===== config.mk =====
export PLATFORM = asap7
export DESIGN_NAME = intt_sub_half
export DESIGN_NICKNAME = d
export VERILOG_FILES = /design/src/rtl/intt_sub_half_pkg.sv /design/src/rtl/intt_sub_half_mod_half.sv /design/src/rtl/intt_sub_half.sv
export SDC_FILE = /design/constraint.sdc
export NUM_CORES = 1
export LEC_CHECK = 0
export BUFFER_PORTS_ARGS = -buffer_cell BUFx2_ASAP7_75t_R
export CAP_MARGIN = 20
export CORE_MARGIN = 1.5
export CORE_UTILIZATION = 43
export CORNER = BC
export CTS_BUF_LIST = BUFx16f_ASAP7_75t_R
export CTS_CLUSTER_DIAMETER = 10
export CTS_CLUSTER_SIZE = 8
export DETAILED_ROUTE_END_ITERATION = 7
export SLEW_MARGIN = 20
export SYNTH_ARGS = -nofsm -noshare
export SYNTH_HDL_FRONTEND = slang
export SYNTH_SLANG_ARGS = --single-unit

===== constraint.sdc =====
# times in ps, capacitances in fF
create_clock -name clk -period 480 [get_ports clk]
set_input_delay 48 -clock clk [delete_from_list [all_inputs] [get_ports clk]]
set_output_delay 48 -clock clk [all_outputs]
set_load 5 [all_outputs]

===== src/rtl/intt_sub_half_pkg.sv =====
// Shared constants, lane-mode encoding and the corrected modular add/sub
// helpers for the Kyber and Dilithium lanes of intt_sub_half.
package intt_sub_half_pkg;

  localparam int KQ_W = 12;
  localparam int DQ_W = 24;
  localparam int KQ   = 3329;
  localparam int DQ   = 8380417;

  localparam logic [KQ_W:0] KQ_X = (KQ_W + 1)'(KQ);
  localparam logic [DQ_W:0] DQ_X = (DQ_W + 1)'(DQ);

  typedef enum logic {
    MODE_KYBER = 1'b0,
    MODE_DIL   = 1'b1
  } mode_e;

  // Each helper applies exactly one conditional correction; canonical inputs
  // guarantee that is enough.
  function automatic logic [KQ_W-1:0] add_mod_k(input logic [KQ_W-1:0] a,
                                                input logic [KQ_W-1:0] b);
    logic [KQ_W:0] s;
    s = {1'b0, a} + {1'b0, b};
    if (s >= KQ_X) s = s - KQ_X;
    return s[KQ_W-1:0];
  endfunction

  function automatic logic [KQ_W-1:0] sub_mod_k(input logic [KQ_W-1:0] a,
                                                input logic [KQ_W-1:0] b);
    logic [KQ_W:0] d;
    d = {1'b0, a} - {1'b0, b};
    if (d[KQ_W]) d = d + KQ_X;
    return d[KQ_W-1:0];
  endfunction

  function automatic logic [DQ_W-1:0] add_mod_d(input logic [DQ_W-1:0] a,
                                                input logic [DQ_W-1:0] b);
    logic [DQ_W:0] s;
    s = {1'b0, a} + {1'b0, b};
    if (s >= DQ_X) s = s - DQ_X;
    return s[DQ_W-1:0];
  endfunction

  function automatic logic [DQ_W-1:0] sub_mod_d(input logic [DQ_W-1:0] a,
                                                input logic [DQ_W-1:0] b);
    logic [DQ_W:0] d;
    d = {1'b0, a} - {1'b0, b};
    if (d[DQ_W]) d = d + DQ_X;
    return d[DQ_W-1:0];
  endfunction

endpackage


===== src/rtl/intt_sub_half_mod_half.sv =====
// Combinational x/2 mod q for an odd modulus q: odd x is lifted by q first,
// using an intermediate one bit wider than the lane so the carry survives.
module mod_half #(
  parameter int W = 12,
  parameter int Q = 3329
) (
  input  logic [W-1:0] x_i,
  output logic [W-1:0] y_o
);

  logic [W:0] wide;

  assign wide = {1'b0, x_i} + (x_i[0] ? (W + 1)'(Q) : '0);
  assign y_o  = wide[W:1];

endmodule


===== src/rtl/intt_sub_half.sv =====
// Streaming Gentleman-Sande butterfly front end: modular sum and difference
// over a 2-stage valid/ready pipeline. Define INTT_HALF_EN to halve both
// results mod q in stage 2.
module intt_sub_half
  import intt_sub_half_pkg::*;
#(
  parameter int POLY_N = 256
) (
  input  logic                      clk,
  input  logic                      rst,
  input  logic                      mode,
  input  logic                      in_valid,
  output logic                      in_ready,
  input  logic [23:0]               in_a,
  input  logic [23:0]               in_b,
  output logic                      out_valid,
  input  logic                      out_ready,
  output logic [23:0]               out_sum,
  output logic [23:0]               out_diff,
  output logic                      out_last,
  output logic [$clog2(POLY_N)-1:0] coef_cnt
);

  localparam int                CNT_W   = $clog2(POLY_N);
  localparam logic [CNT_W-1:0]  CNT_MAX = CNT_W'(POLY_N - 1);

  logic              en;
  logic [23:0]       sum_c, diff_c;
  logic              s1_valid_q;
  logic [23:0]       s1_sum_q, s1_diff_q;
  logic [1:0][23:0]  s2_val;
  logic              out_valid_q;
  logic [23:0]       out_sum_q, out_diff_q;
  logic [CNT_W-1:0]  cnt_q, cnt_d;

  // Both stages move together; a held output back-pressures the input.
  assign en       = !out_valid_q || out_ready;
  assign in_ready = en;

  // NOTE: every variable written in an always_comb gets a default first, so no
  // path can leave it unassigned and infer a latch.
  always_comb begin
    sum_c  = {add_mod_k(in_a[23:12], in_b[23:12]), add_mod_k(in_a[11:0], in_b[11:0])};
    diff_c = {sub_mod_k(in_a[23:12], in_b[23:12]), sub_mod_k(in_a[11:0], in_b[11:0])};
    if (mode_e'(mode) == MODE_DIL) begin
      sum_c  = add_mod_d(in_a, in_b);
      diff_c = sub_mod_d(in_a, in_b);
    end
  end

`ifdef INTT_HALF_EN
  mode_e s1_mode_q;

  always_ff @(posedge clk) begin
    if (!rst)                  s1_mode_q <= MODE_KYBER;
    else if (en && in_valid)   s1_mode_q <= mode_e'(mode);
  end

  for (genvar g = 0; g < 2; g++) begin : g_half
    logic [23:0]     x;
    logic [KQ_W-1:0] k_hi, k_lo;
    logic [DQ_W-1:0] d_full;

    assign x = (g == 0) ? s1_sum_q : s1_diff_q;

    mod_half #(.W(KQ_W), .Q(KQ)) u_k_hi (.x_i(x[23:12]), .y_o(k_hi));
    mod_half #(.W(KQ_W), .Q(KQ)) u_k_lo (.x_i(x[11:0]),  .y_o(k_lo));
    mod_half #(.W(DQ_W), .Q(DQ)) u_d    (.x_i(x),        .y_o(d_full));

    assign s2_val[g] = (s1_mode_q == MODE_DIL) ? d_full : {k_hi, k_lo};
  end
`else
  assign s2_val[0] = s1_sum_q;
  assign s2_val[1] = s1_diff_q;
`endif

  always_comb begin
    cnt_d = cnt_q;
    if (out_valid_q && out_ready) cnt_d = (cnt_q == CNT_MAX) ? '0 : cnt_q + 1'b1;
  end

  // NOTE: sequential state uses non-blocking assignments only, so every
  // register samples the pre-edge values regardless of statement order.
  always_ff @(posedge clk) begin
    if (!rst) begin
      s1_valid_q  <= 1'b0;
      s1_sum_q    <= '0;
      s1_diff_q   <= '0;
      out_valid_q <= 1'b0;
      out_sum_q   <= '0;
      out_diff_q  <= '0;
      cnt_q       <= '0;
    end else begin
      cnt_q <= cnt_d;
      if (en) begin
        s1_valid_q  <= in_valid;
        out_valid_q <= s1_valid_q;
        if (in_valid) begin
          s1_sum_q  <= sum_c;
          s1_diff_q <= diff_c;
        end
        if (s1_valid_q) begin
          out_sum_q  <= s2_val[0];
          out_diff_q <= s2_val[1];
        end
      end
    end
  end

  assign out_valid = out_valid_q;
  assign out_sum   = out_sum_q;
  assign out_diff  = out_diff_q;
  assign coef_cnt  = cnt_q;
  assign out_last  = out_valid_q && (cnt_q == CNT_MAX);

endmodule


==> results.py, run 1 <==
metrics = {
    "yosys": {
        "synth_top_area_share": 0.194,
        "syn-instance-count": 1295,
        "synth_cell_types": 48,
        "synth_nets": 1352,
        "yosysSeqAreaShare": 0.194,
        "syn_area_per_cell_um2": 0.123,
        "yosys.area.top_type": "DFFHQNx1",
        "netlist_area_um2": 159,
        "synth_area_leaders": "DFFHQNx1 (19%), XNOR2x2 (10%), OA211x2 (6.4%)",
        "synth-main-ff-cell": "DFFHQNx1",
        "ys_seq_elements": 106,
        "synth_async_sr_flop_share": 0,
        "yosysWarnings": 1,
    },
    "setup_path": {
        "critical_path.startpoint": "in_b[1]",
        "crit_slowest_cell": "FAx1",
        "crit_required_ps": 503,
        "worstSetupStartpointType": "input pin",
        "path_cells": "BUFx2 > INVx1 > FAx1 > OR2x2 > OR4x1 > AO211x2 > AOI211x1 > AND5x2 > AOI211x1 > OA211x2 > OR4x1 > OA211x2 > AOI211x1",
        "crit_fanout": 7,
        "reg2reg_depth": 7,
        "crit_path_max_incr_delay_ps": 56,
        "timing.rr.end": "s1_diff_q[16]",
        "crit_path_end": "s1_sum_q[18]",
        "r2r_slack_ps": 163,
        "end_kind": "register",
        "crit_type": "in2reg",
        "regToRegStartpoint": "out_valid",
        "crit_top_cell": "AOI211x1",
        "critPathArrivalTime_ps": 415,
    },
    "run_status": {
        "outcome": "completed",
    },
    "cells_and_area": {
        "drive_gt1_frac": 0.430,
        "final_core_utilization": 0.467,
        "antennaDiodeCount": 0,
        "layout_commonest_cell": "INVx1",
        "area_growth_pct": 6.46,
        "instances_no_fill": 1497,
        "fin_nets": 1409,
        "final_cell_mix": "INVx1 (127), BUFx2 (111), NAND2x1 (107)",
    },
    "clock_tree": {
        "clkSlewWorstSetupHoldPaths_ps": 9,
        "cts_max_path_buffers": 2,
        "cts_root_buffer": "BUFx16f",
        "insertion_delay_ps": 39,
        "htreeDepth": 3,
        "clock-sinks": 106,
        "cts_buffers": 9,
        "postCtsSetupBuffers": 0,
        "cts_tree": "done",
        "cts-hold-fix-buffers": 0,
        "cts.repair.resized": 0,
    },
    "sta": {
        "fin_tns_setup_ps": 0,
        "rsz0062_at_grt": "no",
        "fmax_mhz": 2550,
        "period_minus_slack_ps": 392,
        "skew_ps": 3.22,
        "drv_slew": 0,
        "hold_ws_ps": 36.4,
        "hold_viol_final": 0,
        "timing.final.crit_share": 0.816,
        "finalSetupViolCount": 0,
        "worst_pin_slew_ps": 147,
        "relSlewSlack": 0.542,
    },
    "global_route": {
        "track_usage": 0.0881,
        "grt_max_degree": 69,
        "overflow": 0,
        "grt_pass1_vias": 10212,
        "grt_pass1_wl_mm": 5.75,
    },
    "place": {
        "hpwlAfterDp_mm": 3.11,
        "place_inst": 1481,
        "gp_congestion": 0.570,
        "portBuffers": 111,
    },
    "floorplan": {
        "pin_count": 112,
        "die_h_um": 22.2,
        "core_area_um2": 362,
        "dieArea_um2": 494,
        "row_count": 70,
        "die-width_um": 22.2,
        "start_util": 0.439,
    },
    "routing": {
        "first_iter_violations": 256,
        "routed_wl_mm": 3.77,
        "wl_per_cell_um": 2.52,
        "dr.pass1.iters": 4,
        "drc": 0,
        "viasPerCell": 7.89,
        "vias": 11816,
        "ant_nets": 0,
    },
    "job": {
        "maxCapViolCount": 0,
    },
    "min_path": {
        "hold_class": "reg2reg",
    },
    "power_and_ir_drop": {
        "p_leak_nw": 111,
        "power_mw": 1.38,
        "power.density_mw_per_mm2": 8170,
        "ir_worst_vdd_mv": 3.39,
    },
}
cell families (layout without fill, tap and decap cells):
| group | after synthesis | after routing | synth area share |
|---|---|---|---|
| AND/OR/NAND/NOR | 438 | 438 | 0.257 |
| AO/OA/AOI/OAI | 383 | 383 | 0.309 |
| buffers and inverters | 197 | 259 | 0.0717 |
| XOR/XNOR | 137 | 137 | 0.139 |
| flip-flops | 106 | 106 | 0.194 |
| adder cells (fa/ha/maj) | 34 | 34 | 0.0299 |
metal layers:
layer,track usage,routed length (µm),up-vias
M1,-,-,4712
M2,0.235,1760,6532
M3,0.161,1680,512
M4,0.0173,257,58
M5,0.0148,65,2
M6,0.000863,4,0
M7,0,0,-
worst max-delay path, delay by kind of cell:
kind	cells	cell delay (ps)
and+or+nand+nor	4	119
buffers and inverters	2	38
adders and majority gates	1	56
AOI/OAI and AO/OA	6	150
where the power goes:
part | internal [mW] | switching [mW]
Combinational | 0.325 | 0.355
Sequential | 0.379 | 0.0184
Clock | 0.176 | 0.130
Total | 0.881 | 0.504
worst min-delay path by stage:
| stage | from | to | cells past startpoint |
|---|---|---|---|
| 2_1_floorplan | s1_diff_q[16] | s1_diff_q[16] | 1 |
| 3_3_place_gp | s1_diff_q[16] | s1_diff_q[16] | 1 |
| 3_5_place_dp | s1_diff_q[16] | s1_diff_q[16] | 1 |
| 4_1_cts | out_ready | coef_cnt[0] | 3 |
| 5_1_grt | out_ready | coef_cnt[0] | 3 |
| 6_report | s1_diff_q[16] | s1_diff_q[16] | 1 |
area by class of cell:
class,count,area [µm²]
Clock buffer,9,2.89
Clock inverter,7,0.467
Fill cell,1943,193
Inverter,126,5.51
Multi-Input combinational cell,992,117
Sequential cell,106,30.9
Tap cell,140,4.08
Timing Repair Buffer,117,8.68
state kept, by name, indices dropped and copies added (netlist names):
register	flops
s1_diff_q	24
s1_sum_q	24
s1_valid_q	1
out_valid	1
out_sum	24
coef_cnt	8
out_diff	24
cells in the mapped netlist (23+ instances only):
library cell	instances
INVx1	126
NAND2x1	107
DFFHQNx1	106
XNOR2x2	103
OA211x2	87
AO21x1	81
AND2x2	70
AND3x1	56
OR3x1	55
BUFx2	48
OR2x2	43
OA21x2	41
AOI21x1	30
MAJx2	30
NOR2x1	29
AND4x1	28
XOR2x2	28
AOI211x1	23
per-stage QoR:
stage	setup slack [ps]	area, µm²
after global placement	51.9	166
after floorplan	88.2	159
final	88.5	169
after global routing	72.6	169
after CTS	89.0	169
after detailed placement	47.2	166
No activity file was read; power rests on OpenSTA's default activity.
==> run 2: changes to the inputs <==
ABC_AREA = 1   (was unset)
PLACE_DENSITY = 0.65   (was unset)
clock period = 355 ps   (was 480 ps; I/O delays follow)
==> run 2 against run 1 <==
Against the previous run:
- clock skew rose by 1.2 ps
- via count fell by 0.51%
- count of clock-buffer cells in the layout did not move
- flip-flop and latch count did not move
- synthesized area barely moved
- global-route usage fell by 0.47 points
- sequential power rose by 33%
- largest power group unchanged
==> results.py, run 2 <==
metrics = {
    "clock_tree": {
        "clkSlewWorstSetupHoldPaths_ps": 11,
        "htreeDepth": 3,
        "cts.repair.resized": 0,
        "cts_buffers": 9,
        "clock-sinks": 106,
        "cts_root_buffer": "BUFx16f",
        "cts_tree": "done",
        "insertion_delay_ps": 40,
        "cts_max_path_buffers": 2,
        "cts-hold-fix-buffers": 0,
        "postCtsSetupBuffers": 0,
    },
    "yosys": {
        "yosys-top-cells-count": "INVx1 (261), NAND2x1 (198), NOR2x1 (133)",
        "synth_comb_area_leader": "compound AO/OA/AOI/OAI gates",
        "synth_cell_types": 36,
        "synth_async_sr_flop_share": 0,
        "synth_compound_area_frac": 0.295,
        "syn_area_per_cell_um2": 0.109,
        "synth_area_leaders": "DFFHQNx1 (19%), NAND2x1 (11%), AOI21x1 (8.5%)",
        "yosysWarnings": 1,
        "syn-instance-count": 1464,
        "synth.most_common_cell": "INVx1",
        "ys_seq_elements": 106,
        "synthSimpleGateAreaFrac": 0.286,
        "synth_nets": 1521,
        "yosys.area.top_type": "DFFHQNx1",
        "synth-main-ff-cell": "DFFHQNx1",
        "synth_fa_ha_area_frac": 0.0150,
        "netlist_area_um2": 159,
        "synth_xor_area_frac": 0.109,
        "yosysSeqAreaShare": 0.194,
        "synth_top_area_share": 0.194,
    },
    "sta": {
        "drv_slew": 0,
        "fmax_mhz": 3150,
        "setup_ws_ps": 37.9,
        "relSlewSlack": 0.607,
        "period_minus_slack_ps": 317,
        "worst_pin_slew_ps": 126,
        "rsz0062_at_grt": "no",
        "hold_viol_final": 0,
        "finalSetupViolCount": 0,
        "skew_ps": 4.41,
        "timing.final.crit_share": 0.893,
    },
    "global_route": {
        "grt_pass1_wl_mm": 5.39,
        "grt_pass1_vias": 10725,
        "track_usage": 0.0834,
        "grt_max_degree": 46,
        "overflow": 0,
    },
    "power_and_ir_drop": {
        "switching_share": 0.399,
        "p_int_mw": 1.19,
        "ir_worst_vdd_mv": 4.86,
        "p_leak_nw": 112,
        "power.density_mw_per_mm2": 11200,
        "power_mw": 1.98,
        "power_frac_comb": 0.506,
        "pwr-share-clk": 0.226,
        "pwr-share-seq": 0.268,
        "switchingPower_mw": 0.790,
    },
    "cells_and_area": {
        "instances_no_fill": 1748,
        "antennaDiodeCount": 0,
        "fill_cells": 2077,
        "fin_nets": 1660,
        "area_growth_pct": 11.6,
        "drive_gt1_frac": 0.326,
        "final_cell_mix": "INVx1 (260), NAND2x1 (197), NOR2x1 (133)",
        "layout_commonest_cell": "INVx1",
    },
    "routing": {
        "vias": 11756,
        "dr.pass1.iters": 5,
        "drc": 0,
        "first_iter_violations": 203,
        "ant_nets": 0,
        "wl_per_cell_um": 1.93,
        "routed_wl_mm": 3.37,
        "viasPerCell": 6.73,
    },
    "place": {
        "hpwlAfterDp_mm": 2.90,
        "place_inst": 1732,
        "portBuffers": 111,
        "gp_congestion": 0.576,
        "pre_cts_ws_ps": -3.22,
    },
    "setup_path": {
        "crit_slowest_cell": "FAx1",
        "crit_top_cell": "AOI21x1",
        "crit_type": "in2reg",
        "path_cells": "BUFx2 > AND2x2 > FAx1 > AND3x1 > NAND2x1 > AOI21x1 > NAND2x1 > NOR2x1 > AOI21x1 > OAI21x1 > OAI21x1 > BUFx6f > AND2x2 > NOR2x1 > AOI21x1 > OAI21x1 > AOI21x1",
        "end_kind": "register",
        "crit_required_ps": 378,
        "crit_fanout": 16,
        "worstSetupStartpointType": "input pin",
        "critPathArrivalTime_ps": 340,
        "crit_path_max_incr_delay_ps": 45,
    },
    "floorplan": {
        "pin_count": 112,
        "dieArea_um2": 494,
        "die-width_um": 22.2,
        "row_count": 70,
        "start_util": 0.439,
        "die_h_um": 22.2,
        "core_area_um2": 362,
    },
    "job": {
        "maxCapViolCount": 0,
    },
    "min_path": {
        "hold_class": "in2reg",
    },
    "run_status": {
        "outcome": "completed",
    },
}
run 2: layer usage:
metal | GRT usage | vias to the layer above | wire length, µm
M1 | - | 4914 | -
M2 | 0.223 | 6328 | 1540
M3 | 0.156 | 459 | 1530
M4 | 0.0135 | 55 | 248
M5 | 0.0127 | 0 | 50
M6 | 0 | 0 | 0
M7 | 0 | - | 0
run 2: cell type report:
| type | count | area, µm² | area share |
|---|---|---|---|
| well taps | 140 | 4.08 | 0.0230 |
| clock inverters | 7 | 1.15 | 0.00649 |
| inverters | 269 | 11.9 | 0.0672 |
| flip-flops and latches | 106 | 30.9 | 0.174 |
| repair buffers | 176 | 14.1 | 0.0797 |
| multi-input cells | 1041 | 112 | 0.633 |
| clock buffers | 9 | 2.89 | 0.0163 |
run 2: cell families (layout without fill, tap and decap cells):
logic type / Yosys count / after routing
flops: 106 / 106
simple gates: 481 / 481
buf+inv: 317 / 461
fa+ha+maj: 16 / 16
xor+xnor: 108 / 108
compound gates: 436 / 436
run 2: path summary, 6_finish.rpt:
| kind | from | end | slack (ps) | cells past startpoint |
|---|---|---|---|---|
| worst max-delay path | in_a[12] | s1_sum_q[15] | 38 | 17 |
| worst max register to register | out_valid | out_sum[3] | 140 | 6 |
| worst min register to register | coef_cnt[5] | coef_cnt[5] | 36 | 1 |
| worst min-delay path | in_valid | s1_sum_q[15] | 21 | 3 |
run 2: power groups by stage:
stage / combinational (mW) / clock, mW / sequential, mW
finish: 1.00 / 0.446 / 0.531
global placement: 0.997 / 0 / 0.543
CTS: 1.00 / 0.450 / 0.531
global route: 1.05 / 0.463 / 0.533
floorplan: 0.847 / 0 / 0.540
detailed placement: 1.00 / 0 / 0.544
run 2: critical path, delay by kind of cell:
family	cells	cell delay [ps]
compound gates	7	92
fa+ha+maj	1	45
buf+inv	2	35
simple gates	7	125
run 2: per-stage QoR:
step	util	cell area, µm²	hold WS (ps)	TNS, ps
floorplan	-	159	35.1	0
global placement	0.478	173	36.0	0
finish	0.489	177	20.7	0
CTS	0.489	177	17.9	0
global route	0.489	177	19.1	0
detailed placement	0.478	173	36.1	-3.22
==> run 3: changes to the inputs <==
BUFFER_PORTS_ARGS = unset   (was -buffer_cell BUFx2_ASAP7_75t_R)
CORE_UTILIZATION = 24   (was 43)
DONT_BUFFER_PORTS = 1   (was unset)
GPL_TIMING_DRIVEN = 0   (was unset)
PLACE_DENSITY = unset   (was 0.65)
==> run 3 against run 2 <==
Against the previous run:
- global-route usage decreased by 2.7 points
- count of clock-buffer cells in the layout unchanged
- core utilization shrank 23 points
- critical path type unchanged
- largest power group unchanged
- highest routed layer unchanged
==> results.py, run 3 (same netlist as run 2, synthesis figures left out) <==
metrics = {
    "sta": {
        "finalSetupViolCount": 0,
        "fin_tns_setup_ps": 0,
        "hold_ws_ps": 4.86,
        "worst_pin_slew_ps": 104,
        "hold_viol_final": 0,
        "relSlewSlack": 0.676,
        "period_minus_slack_ps": 337,
        "skew_ps": 4.60,
        "rsz0062_at_grt": "no",
        "setup_ws_ps": 17.8,
        "drv_slew": 0,
        "timing.final.crit_share": 0.950,
        "fmax_mhz": 2970,
    },
    "floorplan": {
        "start_util": 0.244,
        "die_h_um": 28.7,
        "row_count": 94,
        "core_area_um2": 652,
        "dieArea_um2": 826,
        "pin_count": 112,
        "die-width_um": 28.7,
    },
    "clock_tree": {
        "cts_max_path_buffers": 2,
        "cts_buffers": 9,
        "clkSlewWorstSetupHoldPaths_ps": 12,
        "htreeDepth": 3,
        "clock-sinks": 106,
        "postCtsSetupBuffers": 0,
        "insertion_delay_ps": 40,
        "cts.repair.resized": 0,
        "cts_root_buffer": "BUFx16f",
        "cts_tree": "done",
        "cts-hold-fix-buffers": 0,
    },
    "place": {
        "portBuffers": 0,
        "gp_congestion": 0.566,
        "hpwlAfterDp_mm": 3.48,
        "post_dp_cell_area_um2": 166,
        "pre_cts_ws_ps": -25.0,
    },
    "setup_path": {
        "path_cells": "BUFx3 > INVx2 > FAx1 > INVx1 > XOR2x2 > AND2x2 > OAI21x1 > NOR2x2 > NAND2x2 > NOR3x2 > NAND2x2 > NOR2x2 > AOI21x1 > AOI21x1 > BUFx6f > OAI21x1 > XOR2x1 > OA21x2",
        "crit_type": "in2reg",
        "critPathArrivalTime_ps": 367,
        "crit_path_max_incr_delay_ps": 30,
        "crit_slowest_cell": "FAx1",
        "end_kind": "register",
        "crit_required_ps": 385,
        "crit_fanout": 10,
        "worstSetupStartpointType": "input pin",
    },
    "routing": {
        "m3RoutedLength_mm": 1.74,
        "ant_nets": 0,
        "drc": 0,
        "routed_wl_mm": 3.92,
        "m4WireLength_um": 387,
        "drt-m2-wl_mm": 1.62,
        "dr.pass1.iters": 4,
        "viasPerCell": 6.64,
        "first_iter_violations": 132,
        "wl_per_cell_um": 2.28,
        "vias": 11402,
    },
    "global_route": {
        "grt_pass1_wl_mm": 5.91,
        "grt_max_degree": 21,
        "grt_pass1_vias": 10467,
        "overflow": 0,
        "track_usage": 0.0567,
    },
    "cells_and_area": {
        "final_core_utilization": 0.261,
        "regArea_um2": 30.9,
        "multi_input_area_um2": 112,
        "layout_commonest_cell": "INVx1",
        "final_cell_mix": "INVx1 (261), NAND2x1 (198), NOR2x1 (133)",
        "fill_cells": 2925,
        "final_area_um2": 170,
        "fin_nets": 1532,
        "antennaDiodeCount": 0,
        "drive_gt1_frac": 0.266,
        "area_growth_pct": 7.18,
    },
    "min_path": {
        "hold_class": "in2reg",
    },
    "power_and_ir_drop": {
        "power.density_mw_per_mm2": 11300,
        "ir_worst_vdd_mv": 5.12,
        "p_leak_nw": 104,
    },
    "run_status": {
        "outcome": "completed",
    },
    "job": {
        "maxCapViolCount": 0,
    },
}
run 3: cell type report:
cell class                 count  area share
buffer                        48      0.0232
clock buffer                   9      0.0169
clock inverter                 7     0.00958
inverter                     269      0.0698
multi-input combinational   1041       0.659
sequential                   106       0.181
tap                          236      0.0404
run 3: per-layer routing:
layer / GRT usage / up-vias / share of wire
M4: 0.0191 / 68 / 0.099
M3: 0.105 / 465 / 0.44
M2: 0.136 / 6211 / 0.41
M6: 0 / 0 / 0
M7: 0 / - / 0
M5: 0.0176 / 0 / 0.042
M1: - / 4658 / -
run 3: where the power goes:
part	leakage, nW	switching (mW)	internal [mW]
clock	3.64	0.206	0.250
combinational	83.3	0.551	0.387
sequential	17.1	0.0243	0.507
total	104	0.782	1.14
run 3: path summary, 6_finish.rpt:
kind	slack [ps]	start	cells past startpoint	end
setup reg to reg	118	out_valid	8	s1_sum_q[15]
setup / recovery	18	in_b[1]	18	s1_sum_q[0]
hold / removal	5	in_valid	2	s1_diff_q[17]
hold reg to reg	37	coef_cnt[5]	1	coef_cnt[5]
run 3: per-stage QoR:
step           instances  power (mW)
2_1_floorplan       1464        1.39
3_3_place_gp        1700        1.48
3_5_place_dp        1700        1.49
4_1_cts             1716        1.94
5_1_grt             1716        1.99
6_report            1716        1.93
run 3: worst max-delay path, delay by kind of cell:
family / cells / cell delay [ps]
simple gates: 6 / 98
compound gates: 5 / 81
fa+ha+maj: 1 / 30
xor+xnor: 2 / 47
buf+inv: 4 / 67
